## config.mk

```make
export PLATFORM = ihp-sg13g2
export DESIGN_NAME = time_frame_capture
export DESIGN_NICKNAME = d
export VERILOG_FILES = /design/src/rtl/time_frame_capture_pkg.sv /design/src/rtl/sample_scaler.sv /design/src/rtl/time_frame_capture.sv
export SDC_FILE = /design/constraint.sdc
export NUM_CORES = 1
export LEC_CHECK = 0
export BUFFER_PORTS_ARGS = -buffer_cell sg13g2_buf_4
export CORE_AREA = 18 18 114 117
export CTS_CLUSTER_DIAMETER = 200
export DETAILED_ROUTE_END_ITERATION = 16
export DIE_AREA = 0 0 132 135
export PLACE_DENSITY_LB_ADDON = 0.08
export RECOVER_POWER = 100
export SYNTH_ARGS = -nofsm -noshare
export SYNTH_HDL_FRONTEND = slang
export SYNTH_SLANG_ARGS = --single-unit
```

## constraint.sdc

```tcl
create_clock -name clk -period 1.3 [get_ports clk]
set_clock_uncertainty 0.2 [all_clocks]
set_input_delay 0.065 -clock clk [delete_from_list [all_inputs] [get_ports clk]]
set_output_delay 0.065 -clock clk [all_outputs]
set_load 0.02 [all_outputs]
```

## src/rtl/time_frame_capture_pkg.sv

```systemverilog
// Shared constants and state encoding for the time-domain frame capture block.
package time_frame_capture_pkg;

    localparam int unsigned ADDR_W    = 10;
    localparam int unsigned FRAME_LEN = 1 << ADDR_W;

    localparam int SAMPLE_MAX = 127;
    localparam int SAMPLE_MIN = -128;

    typedef enum logic [1:0] {
        StIdle,
        StArm,
        StCapture,
        StDone
    } state_e;

endpackage

```

## src/rtl/sample_scaler.sv

```systemverilog
// Gain-dependent arithmetic right shift of a 16-bit PCM sample, saturated to 8 bits.
module sample_scaler
    import time_frame_capture_pkg::*;
(
    input  logic [15:0] sample,
    input  logic [2:0]  gain_sel,
    output logic [7:0]  scaled
);

    logic [3:0]         shift;
    logic signed [15:0] shifted;

    always_comb begin
        shift   = 4'd8 - {1'b0, gain_sel};
        shifted = $signed(sample) >>> shift;
        if (int'(shifted) > SAMPLE_MAX) begin
            scaled = 8'(SAMPLE_MAX);
        end else if (int'(shifted) < SAMPLE_MIN) begin
            scaled = 8'(SAMPLE_MIN);
        end else begin
            scaled = shifted[7:0];
        end
    end

endmodule

```

## src/rtl/time_frame_capture.sv

```systemverilog
// Captures one frame of scaled microphone samples into the time buffer per start request.
// Optional per-frame absolute peak tracking is enabled with macro TIME_FRAME_PEAK_EN.
module time_frame_capture #(
    parameter int unsigned FRAME_LEN = 1024,
    parameter int unsigned ADDR_W    = 10
) (
    input  logic              clk,
    input  logic              reset,
    input  logic              start_i,
    input  logic              sample_valid_i,
    input  logic [15:0]       sample_i,
    input  logic [2:0]        gain_sel_i,
    output logic              frame_active_o,
    output logic              we_o,
    output logic [ADDR_W-1:0] addr_o,
    output logic [7:0]        din_o,
    output logic              frame_done_o,
    output logic              overrun_o,
    output logic [7:0]        peak_o
);

    import time_frame_capture_pkg::*;

    localparam logic [ADDR_W-1:0] LastIdx = ADDR_W'(FRAME_LEN - 1);

    state_e            state_q, state_d;
    logic [ADDR_W-1:0] idx_q, idx_d;
    logic [2:0]        gain_q, gain_d;
    logic [ADDR_W-1:0] addr_q, addr_d;
    logic [7:0]        din_q, din_d;
    logic              overrun_q, overrun_d;
    logic              we_q;
    logic              wr;
    logic [7:0]        scaled;

    // Gain is latched per frame so switch changes mid-frame have no effect.
    sample_scaler u_scaler (
        .sample   (sample_i),
        .gain_sel (gain_q),
        .scaled   (scaled)
    );

    always_comb begin
        state_d   = state_q;
        idx_d     = idx_q;
        gain_d    = gain_q;
        addr_d    = addr_q;
        din_d     = din_q;
        overrun_d = overrun_q;
        wr        = 1'b0;
        unique case (state_q)
            StIdle: begin
                if (start_i) begin
                    state_d = StArm;
                    gain_d  = gain_sel_i;
                    idx_d   = '0;
                end
            end
            StArm, StCapture: begin
                if (start_i) overrun_d = 1'b1;
                if (sample_valid_i) begin
                    wr     = 1'b1;
                    addr_d = idx_q;
                    din_d  = scaled;
                    if (idx_q == LastIdx) begin
                        idx_d   = '0;
                        state_d = StDone;
                    end else begin
                        idx_d   = idx_q + ADDR_W'(1);
                        state_d = StCapture;
                    end
                end
            end
            StDone: begin
                if (start_i) overrun_d = 1'b1;
                state_d = StIdle;
            end
            default: state_d = StIdle;
        endcase
    end

    always_ff @(posedge clk) begin
        if (reset) begin
            state_q   <= StIdle;
            idx_q     <= '0;
            gain_q    <= '0;
            addr_q    <= '0;
            din_q     <= '0;
            overrun_q <= 1'b0;
            we_q      <= 1'b0;
        end else begin
            state_q   <= state_d;
            idx_q     <= idx_d;
            gain_q    <= gain_d;
            addr_q    <= addr_d;
            din_q     <= din_d;
            overrun_q <= overrun_d;
            we_q      <= wr;
        end
    end

    assign frame_active_o = (state_q != StIdle);
    assign frame_done_o   = (state_q == StDone);
    assign we_o           = we_q;
    assign addr_o         = addr_q;
    assign din_o          = din_q;
    assign overrun_o      = overrun_q;

`ifdef TIME_FRAME_PEAK_EN
    logic [7:0] abs_scaled;
    logic [7:0] run_max_q;
    logic [7:0] peak_q;
    logic       arm;

    // |-128| does not fit in 7 bits of magnitude, so it clamps to 127.
    always_comb begin
        if (scaled[7]) begin
            abs_scaled = (scaled == 8'h80) ? 8'h7f : (~scaled + 8'd1);
        end else begin
            abs_scaled = scaled;
        end
    end

    assign arm = (state_q == StIdle) && start_i;

    always_ff @(posedge clk) begin
        if (reset) begin
            run_max_q <= '0;
            peak_q    <= '0;
        end else begin
            if (arm) begin
                run_max_q <= '0;
            end else if (wr && (abs_scaled > run_max_q)) begin
                run_max_q <= abs_scaled;
            end
            if (state_q == StDone) peak_q <= run_max_q;
        end
    end

    assign peak_o = peak_q;
`else
    assign peak_o = '0;
`endif

endmodule

```

Word-level counts from Yosys, hierarchy flattened
Index checks and enable logic that the tools add are counted.
{"block": "totals", "inputBits": 23, "output_inout_bits": 30, "regBits": 35}
{"block": "classes", "reduce_logical": 11, "n_addsub": 2, "eq_ne": 6, "bitwise": 1, "shift": 1, "mux": 11, "order_cmp": 2}
{"cell": "$mux W10", "count": 3}
{"cell": "$pmux W10 S2", "count": 1}
{"cell": "$gt A16 B8 Y1 const B", "count": 1}
{"cell": "$lt A16 B8 Y1 const B", "count": 1}
{"cell": "$mux W8", "count": 2}
{"cell": "$sshr A16 B4 Y16", "count": 1}
{"cell": "$add A10 B1 Y10 const B", "count": 1}
{"cell": "$eq A10 B10 Y1 const B", "count": 1}
{"cell": "$reduce_and A2 Y1", "count": 4}
{"cell": "$pmux W2 S3", "count": 1}
{"cell": "$eq A2 B2 Y1 const B", "count": 2}
{"cell": "$mux W2", "count": 2}
{"cell": "$ne A2 B2 Y1 const B", "count": 2}
{"cell": "$reduce_bool A2 Y1", "count": 2}
{"cell": "$reduce_or A2 Y1", "count": 2}
{"cell": "$sub A4 B3 Y4 const A", "count": 1}
{"cell": "$reduce_and A3 Y1", "count": 1}
{"cell": "$reduce_or A3 Y1", "count": 1}
{"cell": "$eq A2 B1 Y1 const B", "count": 1}
{"cell": "$logic_not A2 Y1", "count": 1}
{"cell": "$mux W1", "count": 2}
{"cell": "$not A1 Y1", "count": 1}

Depth between registers and ports, before layout
Gate-level depths: netlist of the first run.
{"block": "depth", "depth_word": 5, "ltp_mapped": 9}

Hierarchy
A second synthesis of the first run with hierarchy kept.
{"block": "hier_totals", "cells_unflattened": 310, "area_unflattened_um2": 4757.3}
{"mod": "time_frame_capture", "instances": 1, "area_per_inst_um2": 3162.4, "seq_area_each_um2": 1714.6, "cells_each": 194}
{"mod": "sample_scaler", "instances": 1, "area_per_inst_um2": 1594.9, "seq_area_each_um2": 0.0, "cells_each": 116}

Least setup slack after synthesis of the first run
No wires, ideal clock.
{"block": "synth_path", "path_type": "register to register", "startpoint": "reg gain_q[1]", "endpoint": "reg din_q[0], in the netlist din_o[0]", "synth_period_minus_slack_ps": 1434, "stages_incl_launch_ff": 9, "arrival_ps": 1093, "setup_ps": 141, "path_slack_ps": -134, "required_time_ps": 959, "cell_sequence": "dfrbpq_1 -> buf_16 -> buf_16 -> mux4_1 -> nor2_1 -> or3_1 -> a221oi_1 -> o21ai_1 -> a221oi_1"}
{"block": "synth_between", "elab_chain_len": 5}
{"item": "start: declaration", "line_no": "time_frame_capture.sv:28", "rtl": "logic [2:0] gain_q, gain_d;"}
{"item": "start signal: assignment", "line_no": "time_frame_capture.sv:94", "rtl": "gain_q <= gain_d;"}
{"item": "$sub A4 B3 Y4 *", "line_no": "sample_scaler.sv:14", "rtl": "shift = 4'd8 - {1'b0, gain_sel};"}
{"item": "$sshr A16 B4 Y16 *", "line_no": "sample_scaler.sv:15", "rtl": "shifted = $signed(sample) >>> shift;"}
{"item": "$lt A16 B8 Y1", "line_no": "sample_scaler.sv:18", "rtl": "end else if (int'(shifted) < SAMPLE_MIN) begin"}
{"item": "$mux W8", "line_no": "sample_scaler.sv:18"}
{"item": "$mux W8 *", "line_no": "sample_scaler.sv:16", "rtl": "if (int'(shifted) > SAMPLE_MAX) begin"}
{"item": "end signal: assignment", "line_no": "time_frame_capture.sv:96", "rtl": "din_q <= din_d;"}
{"item": "end: declaration", "line_no": "time_frame_capture.sv:30", "rtl": "logic [7:0] din_q, din_d;"}
Mark *: on every way between the ends. The rest lies on a longest branch, timed or not.
A chain may end at the register's enable or synchronous reset.

Worst setup path after layout of the first run
{"block": "layout_path", "startpoint": "reg gain_q[1]", "endpoint": "reg din_q[4], in the netlist din_o[4]"}
Same word-level chain as after synthesis.

==> summary.md, run 1 <==
| Metric | Value |
|---|---|
| Layout Nets | between 400 and 500 |
| Final period util | 1.18 |
| Slew Limit Fails | 0 |
| Die Area | 17,800 µm² |
| Final Hold Viols | 0 |
| GRT overflow | 0 |
| Max stage delay on crit path | 0.24 ns |
| Synth top area cells | dfrbpq_1 38%, a21oi_1 8.2%, buf_8 4.7% |
| 1st-iter DRT viols | 133 |
| Post-Route Utilization | 0.646 |
| RSZ-0062 raised after global routing | true |
| Ant diodes | 0 |
| CP Max Fanout | 8 |
| R2r startpoint | gain_q[1] |
| Peak supply drop | 3.27 mV |
| Starting Density | 0.504 |
| Cell area power density | 445 nW/µm² |
| Setup WS post-layout | -0.237 ns |
| Die height | 135 µm |
| Inserted Clock Buffers | 9 |
| R2r endpoint | din_o[4] |
| First drt pass iteration count | 4 |
| TritonCTS clock tree | built |
| Reg clk slew, reported paths | 0.04 ns |
| Vias | about 2,400 |
| Overall global routing resource usage | 0.0710 |
| Final WL | around 9000 µm |
| Crit path kind | register to register |
| Crit path required time | roughly 1.2 ns |
| Area share of the largest cell type after synthesis | 0.377 |
| Core area | 9030 µm² |
| Element type at the critical path end | register |
| H-tree levels | 3 |
| Wire length on Metal3 | between 3000 and 4000 µm |
| Count leader, synth | a21oi_1 |
| Routed Antenna Nets | 0 |
| # clock sinks | 35 |
| Post-DP Area | around 5600 µm² |
| Sequential element share of the synthesized area | 0.377 |
| WP data arrival | roughly 1.4 ns |
| Initial antenna violation count | 0 |
| Hpwl dp | 6970 µm |
| Worst reg2reg path depth | 8 |
| Hold path depth | 6 |
| Wirelength per Cell | 20.8 µm |
| Slowest CP cell | dfrbpq_2 |
| Row cnt | 25 |
| Top cell type by total area after synthesis | dfrbpq_1 |
| Max-fanout violation count | 0 |
| Max cap viols | 0 |
| Setup violators final | 7 |
| Primary FF master, synth | dfrbpq_1 |
| Leak Pwr | 0.229 µW |
| DRC errors left | 0 |
| Critical-path cell list | buf_8 > buf_1 > mux4_1 > nor3_1 > nor2_1 > o21ai_1 > buf_4 > a221oi_1 |
| FF-to-FF setup slack | -0.24 ns |
| Syn_area_per_cell | roughly 16 µm² |
| CTS root buf | buf_4 |
| Global-route wire length before repair | around 15,000 µm |
| Max frequency | 651 MHz |
| Buffers added on ports | 43 |
| Slew @ Worst Pin | 0.182 ns |
| Final Hold Slack | 0.0818 ns |
| Register bit total from synthesis | 35 |
| Syn Inst Count | 288 |
| Hold Path End | din_o[3] |
| Number of global-route vias before repair | 2,416 |
| I/O pin count | 53 |
| Metal4 routed WL | 220 µm |
| Via density | 5.62 |
| Final Cell Area | 5840 µm² |
| Die width | 132 µm |
| Failing checks | setup timing |
| Pre-CTS WS | -0.157 ns |
| Yosys cell types | 31 |
| Post-synth design cell area | 4550 µm² |
| Tap Count | 0 |
| Worst Hold Launch | sample_i[8] |
| Syn-to-layout area delta | 28.2% |
| Clock Tree Buf Depth | 2 |
| GPL Wtd Cong | 0.485 |
| Largest net degree at the start of global routing | 9 |
| Nature of the critical path startpoint | register |
| Share of layout cells above drive strength 1 | 0.164 |
| Pwr Total | 2600 µW |
| Relative slew margins | 0.927 |
| Shortest period the worst path allows | 1.54 ns |
| Wl on Metal2 | 4870 µm |
| Synthesis warning total | 1 |
| Top cells by count, synth | 41 x a21oi_1, 35 x dfrbpq_1, 28 x nand2_1, 26 x nor2_1, 20 x o21ai_1 |
| Skew-Pair Late Insertion Delay | around 0.22 ns |
| HP Class | input port to register |
| Status | finished, violations left |
cells by family (layout without fill, tap and decap cells):
family	after synthesis	in the layout	share of synthesized area
AND/OR/NAND/NOR	105	105	0.198
other	2	43	0.00319
buffers and inverters	39	142	0.111
flip-flops	35	35	0.377
XOR/XNOR	1	1	0.00319
multiplexers	25	25	0.125
AO/OA/AOI/OAI	81	81	0.182
worst max-delay path by stage:
stage	start	endpoint	depth (start not counted)
detailed placement	gain_q[1]	din_o[4]	7
global placement	gain_q[1]	din_o[0]	8
floorplan	gain_q[1]	din_o[0]	8
global route	gain_q[1]	din_o[4]	8
CTS	gain_q[1]	din_o[4]	8
finish	gain_q[1]	din_o[4]	8
critical path, delay by kind of cell (launching register included):
kind	cells	cell delay (ns)
AO/OA/AOI/OAI	2	0.19
buffers and inverters	3	0.34
flip-flops	1	0.24
multiplexers	1	0.24
AND/OR/NAND/NOR	2	0.18
registers in the layout, indices dropped and copies added (netlist names):
| signal | flops |
|---|---|
| addr_o | 10 |
| idx_q | 10 |
| din_o | 8 |
| gain_q | 3 |
| state_q | 2 |
| overrun_o | 1 |
| we_o | 1 |
stage by stage:
step                      instances  setup TNS, ns
after global routing            432          -2.75
after floorplan                 329         -0.707
final                           432          -1.53
after detailed placement        402         -0.977
after CTS                       427          -1.04
after global placement          402         -0.756
timing repair:
| item | 4_1_cts | 5_1_grt |
|---|---|---|
| resized for setup | 2 | 20 |
| setup buffers | 2 | 5 |
| pin swaps | 6 | 11 |
| setup endpoints to repair | 7 | 27 |
| gates cloned | 0 | 0 |
| hold endpoints to repair | 35 | 0 |
| hold buffers | 7 | 0 |
area by class of cell:
class | count | area, µm²
Clock buffer | 11 | 145
Clock inverter | 5 | 27.2
Fill cell | 484 | 3190
Inverter | 10 | 58.1
Multi-Input combinational cell | 212 | 2340
Sequential cell | 35 | 1720
Tie cell | 43 | 312
Timing Repair Buffer | 116 | 1230
per-layer routing:
| layer | vias up | track usage | share of wire |
|---|---|---|---|
| Metal5 | - | 0 | 0 |
| Metal1 | 1290 | - | - |
| Metal3 | 50 | 0.106 | 0.43 |
| Metal2 | 1086 | 0.190 | 0.54 |
| Metal4 | 0 | 0 | 0.025 |
where the power goes:
part           total (µW)  internal, µW  switching [µW]
Combinational         531           264             267
Clock                 543           282             261
Sequential           1520          1500            20.4
Total                2600          2050             548
layout by cell type, fill, tap and decap left out, types with 5 or more instances in the layout:
cell type / n
nand3b_1: 5
nand4_1: 7
buf_1: 69
nor2_1: 24
nand2_1: 28
nor3_1: 9
dfrbpq_1: 34
buf_4: 34
a21oi_1: 40
a221oi_1: 14
buf_2: 9
dlygate4sd3_1: 7
tiehi: 35
buf_8: 8
mux2_1: 11
inv_1: 13
tielo: 8
mux4_1: 5
mux2_2: 9
nor2b_1: 9
o21ai_1: 20
No activity file was read; power rests on OpenSTA's default activity.
==> inputs of run 2 (changes only) <==
--- a/config.mk
+++ b/config.mk
@@ -6,12 +6,14 @@
 export NUM_CORES = 1
 export LEC_CHECK = 0
 export BUFFER_PORTS_ARGS = -buffer_cell sg13g2_buf_4
-export CORE_AREA = 18 18 114 117
+export CORE_AREA = 20 20 116 119
 export CTS_CLUSTER_DIAMETER = 200
 export DETAILED_ROUTE_END_ITERATION = 16
-export DIE_AREA = 0 0 132 135
+export DIE_AREA = 0 0 136 139
+export MAX_ROUTING_LAYER = Metal4
 export PLACE_DENSITY_LB_ADDON = 0.08
 export RECOVER_POWER = 100
+export REMOVE_ABC_BUFFERS = 1
 export SYNTH_ARGS = -nofsm -noshare
 export SYNTH_HDL_FRONTEND = slang
 export SYNTH_SLANG_ARGS = --single-unit
==> run 2 against run 1 <==
- core utilization is 0.94 points lower
- worst hold slack worse by 0.027 ns
- the flow still finishes with violations (setup timing)
- critical endpoint is now din_o[0]
- cell area is 1.5% lower
==> summary.md, run 2 (synthesized netlist as in run 1, its figures left out) <==
| Metric | Value |
|---|---|
| Status | finished, violations left |
| Failing checks | setup timing |
| Crit path kind | register to register |
| First drt pass iteration count | 4 |
| Initial antenna violation count | 0 |
| Relative slew margins | 0.923 |
| Top cell by count, worst path | a221oi_1 |
| I/O pin count | 53 |
| Logic pwr share | 0.200 |
| Clock Tree Buf Depth | 2 |
| Critical-path cell list | mux2_2 > mux2_1 > nand4_1 > a221oi_1 > o21ai_1 > buf_4 > a221oi_1 |
| Max cap viols | 0 |
| Row cnt | 25 |
| Nature of the critical path startpoint | register |
| Setup violators final | 7 |
| Max frequency | 672 MHz |
| Via density | 5.57 |
| Internal Power | 2020 µW |
| GPL Wtd Cong | 0.621 |
| Die height | 139 µm |
| Cell count along the critical path | 7 |
| Largest net degree at the start of global routing | 9 |
| Most frequent cells in the layout | 67 x buf_1, 40 x a21oi_1, 35 x tiehi |
| Number of global-route vias before repair | 2,385 |
| Slew Limit Fails | 0 |
| Flop pwr share | 0.592 |
| Routed Antenna Nets | 0 |
| Core area | 9030 µm² |
| Ant diodes | 0 |
| H-tree levels | 3 |
| Worst Path Buf+Inv | 1 |
| Share of layout cells above drive strength 1 | 0.160 |
| 1st-iter DRT viols | around 150 |
| Tap Count | 0 |
| Most common cell after layout, fill and taps aside | buf_1 |
| Max stage delay on crit path | 0.25 ns |
| Pre-CTS WS | -0.201 ns |
| Buffers added on ports | 43 |
| Shortest period the worst path allows | 1.49 ns |
| Hpwl dp | a little over 7000 µm |
| Setup WS post-layout | -0.188 ns |
| Leak Pwr | 0.228 µW |
| Worst path top cell family by delay | compound AO/OA/AOI/OAI gates |
| Die width | 136 µm |
| Die Area | 18,900 µm² |
| Clk pwr share | 0.208 |
| Final period util | 1.14 |
| CP Max Fanout | 8 |
| Peak supply drop | 7.74 mV |
| Inserted Clock Buffers | 9 |
| Final Hold Viols | 0 |
| Reg clk slew, reported paths | roughly 0.050 ns |
| CTS root buf | buf_4 |
| Post-Route Utilization | 0.637 |
| # clock sinks | 35 |
| Post-DP Area | ~5500 µm² |
| Pwr Total | between 2000 and 3000 µW |
| Final WL | 9200 µm |
| Crit path to | din_o[0] |
| DRC errors left | 0 |
| FF-to-FF setup slack | -0.19 ns |
| R2r endpoint | din_o[0] |
| Cell area power density | 447 nW/µm² |
| Switching Fraction | 0.214 |
| Layout Nets | 450 |
| Final Cell Area | 5750 µm² |
| Global-route wire length before repair | 14,600 µm |
| Worst reg2reg path depth | 7 |
| Element type at the critical path end | register |
| Slew @ Worst Pin | 0.193 ns |
| Slowest CP cell | dfrbpq_2 |
| HP Class | input port to register |
| R2r startpoint | gain_q[1] |
| Crit path required time | about 1.2 ns |
| Max-fanout violation count | 0 |
| Switch Pwr | 550 µW |
| Skew-Pair Late Insertion Delay | 0.24 ns |
| Overall global routing resource usage | 0.0936 |
| RSZ-0062 raised after global routing | true |
| WP data arrival | 1.38 ns |
| GRT overflow | 0 |
| TritonCTS clock tree | built |
| Vias | 2,396 |
| Starting Density | 0.504 |
| Syn-to-layout area delta | 26.3% |
| Worst setup path start | gain_q[1] |
| Wirelength per Cell | 21.4 µm |
==> run 2: layout make-up <==
cell class                      count  area [µm²]
Fill cell                         511        3280
Timing Repair Buffer              116        1170
Clock inverter                      5        27.2
Clock buffer                        9         131
Tie cell                           43         312
Multi-Input combinational cell    212        2340
Inverter                           10        58.1
Sequential cell                    35        1720
==> run 2: worst register-to-register path, stage by stage, from the launching register on <==
cell	delay, ns
dfrbpq_2	0.25
mux2_2	0.17
mux2_1	0.12
nand4_1	0.15
a221oi_1	0.17
o21ai_1	0.07
buf_4	0.10
a221oi_1	0.12
==> run 2: worst min path at each step <==
stage | start | endpoint | slack [ns] | cells past startpoint
6_report | sample_i[8] | din_o[5] | 0.05 | 6
5_1_grt | sample_i[8] | din_o[5] | 0.06 | 6
4_1_cts | sample_i[8] | din_o[5] | 0.04 | 6
3_5_place_dp | reset | state_q[0] | 0.03 | 2
3_3_place_gp | reset | state_q[0] | 0.02 | 2
2_1_floorplan | reset | addr_o[0] | -0.08 | 1
==> run 2: timing repair <==
action	4_1_cts	5_1_grt
pin swaps	8	6
hold buffers	7	0
endpoints found under the setup margin	13	23
endpoints found under the hold margin	29	0
gates resized for setup	9	9
setup buffers	0	6
==> run 2: stage by stage <==
stage | TNS [ns] | hold WS, ns | cells
6_report | -1.25 | 0.0549 | 430
2_1_floorplan | -6.65 | -0.0823 | 300
3_5_place_dp | -1.42 | 0.0268 | 403
5_1_grt | -2.45 | 0.0636 | 430
4_1_cts | -1.08 | 0.0439 | 424
3_3_place_gp | -1.32 | 0.0199 | 403
==> run 2: power groups by stage <==
stage | clock (µW) | sequential, µW | combinational, µW
5_1_grt | 591 | 1520 | 563
2_1_floorplan | 0 | 1570 | 252
3_5_place_dp | 0 | 1540 | 500
6_report | 534 | 1520 | 514
4_1_cts | 551 | 1520 | 522
3_3_place_gp | 0 | 1540 | 494
==> run 2: routing by layer <==
layer,wire (µm),global-route usage
Metal2,4960,0.174
Metal5,0,-
Metal3,4020,0.104
Metal4,219,0
==> inputs of run 3 (changes only) <==
--- a/config.mk
+++ b/config.mk
@@ -6,10 +6,10 @@
 export NUM_CORES = 1
 export LEC_CHECK = 0
 export BUFFER_PORTS_ARGS = -buffer_cell sg13g2_buf_4
-export CORE_AREA = 20 20 116 119
+export CORE_AREA = 20 20 108 111
 export CTS_CLUSTER_DIAMETER = 200
 export DETAILED_ROUTE_END_ITERATION = 16
-export DIE_AREA = 0 0 136 139
+export DIE_AREA = 0 0 128 131
 export MAX_ROUTING_LAYER = Metal4
 export PLACE_DENSITY_LB_ADDON = 0.08
 export RECOVER_POWER = 100
==> constraint.sdc (replaced) <==
create_clock -name clk -period 1.85 [get_ports clk]
set_clock_uncertainty 0.2 [all_clocks]
set_input_delay 0.0925 -clock clk [delete_from_list [all_inputs] [get_ports clk]]
set_output_delay 0.0925 -clock clk [all_outputs]
set_load 0.02 [all_outputs]
==> run 3 against run 2 <==
- the flow now finishes without violations
- wire length fell by 11%
- via count fell by 5.6%
- power fell by 32%
- final cell count fell by 8.6%
- register-to-register slack improved by 0.31 ns
- clock power fell by 32%
- core utilization rose by 6.6 points
- first-iteration DRC count rose by 3.9%
- worst hold slack improved by 0.036 ns
- critical path depth did not move
- critical path type unchanged
- critical endpoint is now din_o[5]
==> summary.md, run 3 (synthesized netlist as in run 1, its figures left out) <==
| Metric | Value |
|---|---|
| Status | finished clean |
| Metal4 routed WL | between 150 and 200 µm |
| Syn-to-layout area delta | 18.0% |
| Layout Nets | between 400 and 500 |
| Final Hold Slack | a little over 0.09 ns |
| Final WL | slightly above 8000 µm |
| CTS root buf | buf_4 |
| Row cnt | 23 |
| Setup violators final | 0 |
| DRC errors left | 0 |
| Buffers added on ports | 43 |
| Number of global-route vias before repair | approximately 2,300 |
| Hpwl dp | 6530 µm |
| Final period util | 0.932 |
| GPL Wtd Cong | 0.616 |
| Element type at the critical path end | register |
| Wire length on Metal3 | 3670 µm |
| 1st-iter DRT viols | 160 |
| H-tree levels | 3 |
| Slew @ Worst Pin | 0.356 ns |
| Most frequent cells in the layout | 47 x buf_1, 41 x a21oi_1, 35 x tiehi |
| Overall global routing resource usage | 0.0939 |
| Wl on Metal2 | 4320 µm |
| RSZ-0062 raised after global routing | false |
| Pwr Total | 1750 µW |
| Leak Pwr | between 0.15 and 0.2 µW |
| Share of layout cells above drive strength 1 | 0.117 |
| Crit path required time | 1.71 ns |
| CP Max Fanout | 8 |
| First drt pass iteration count | 4 |
| HP Class | register to register |
| # clock sinks | 35 |
| Crit path kind | register to register |
| FF-to-FF setup slack | 0.13 ns |
| Starting Density | 0.596 |
| Die height | around 130 µm |
| Most common cell after layout, fill and taps aside | buf_1 |
| Max-fanout violation count | 0 |
| Nature of the critical path startpoint | register |
| Shortest period the worst path allows | 1.72 ns |
| Setup WS post-layout | 0.127 ns |
| Global-route wire length before repair | 13,300 µm |
| Pre-CTS WS | 0.0836 ns |
| Ant diodes | 0 |
| Max cap viols | 0 |
| Skew-Pair Late Insertion Delay | 0.22 ns |
| Initial antenna violation count | 0 |
| Clock Tree Buf Depth | 2 |
| GRT overflow | 0 |
| Wirelength per Cell | a little over 20 µm |
| I/O pin count | 53 |
| Max frequency | a little under 600 MHz |
| Cell area power density | 326 nW/µm² |
| Die width | between 100 and 150 µm |
| Post-Route Utilization | 0.703 |
| WP data arrival | 1.59 ns |
| Worst reg2reg path depth | 7 |
| Inserted Clock Buffers | 9 |
| Hold path depth | 2 |
| Slew Limit Fails | 0 |
| Largest net degree at the start of global routing | 9 |
| Die Area | around 17,000 µm² |
| Relative slew margins | 0.858 |
| Core area | 7640 µm² |
| Reg clk slew, reported paths | 0.04 ns |
| Peak supply drop | ~3.5 mV |
| Tap Count | 0 |
| Final Hold Viols | 0 |
| Via density | 5.75 |
| Vias | 2,261 |
| Routed Antenna Nets | 0 |
| TritonCTS clock tree | built |
[run 3: final timing paths]
path	endpoint	start
hold / removal	overrun_o	overrun_o
setup reg to reg	din_o[5]	gain_q[1]
hold reg to reg	overrun_o	overrun_o
setup / recovery	din_o[5]	gain_q[1]
[run 3: per-layer routing]
layer,GRT usage,vias up,share of wire
Metal1,-,1212,-
Metal5,-,-,0
Metal4,0,0,0.019
Metal2,0.171,1017,0.53
Metal3,0.107,32,0.45
[run 3: report_power, final]
group / internal [µW] / total (µW) / switching (µW)
clock: 186 / 365 / 179
combinational: 146 / 311 / 165
sequential: 1050 / 1070 / 18.1
total: 1390 / 1750 / 362
[run 3: area by class of cell]
type                       instances  area (µm²)
multi-input combinational        212        2320
fill                             391        2270
sequential                        35        1720
timing repair buffer              79         809
tie                               43         312
clock buffer                       9         131
inverter                          10        58.1
clock inverter                     5        27.2
[run 3: timing repair]
action / CTS / global route
hold buffers: 8 / 0
gates resized for setup: 0 / 1
setup endpoints to repair: 0 / 7
setup buffers: 0 / 1
endpoints found under the hold margin: 17 / 0
[run 3: worst max-delay path, cell delays in order (launching register included)]
cell and delay, ns:
dfrbpq_2 0.25, buf_1 0.16, mux2_2 0.22, nor3_1 0.10, nand2b_1 0.09, o21ai_1 0.05
o21ai_1 0.31, a221oi_1 0.19
[run 3: per-stage QoR]
step | setup TNS [ns] | area [µm²] | instances
5_1_grt | 0 | 5370 | 393
3_3_place_gp | 0 | 5230 | 370
3_5_place_dp | 0 | 5230 | 370
6_report | 0 | 5370 | 393
4_1_cts | 0 | 5520 | 392
2_1_floorplan | -0.0612 | 4400 | 300
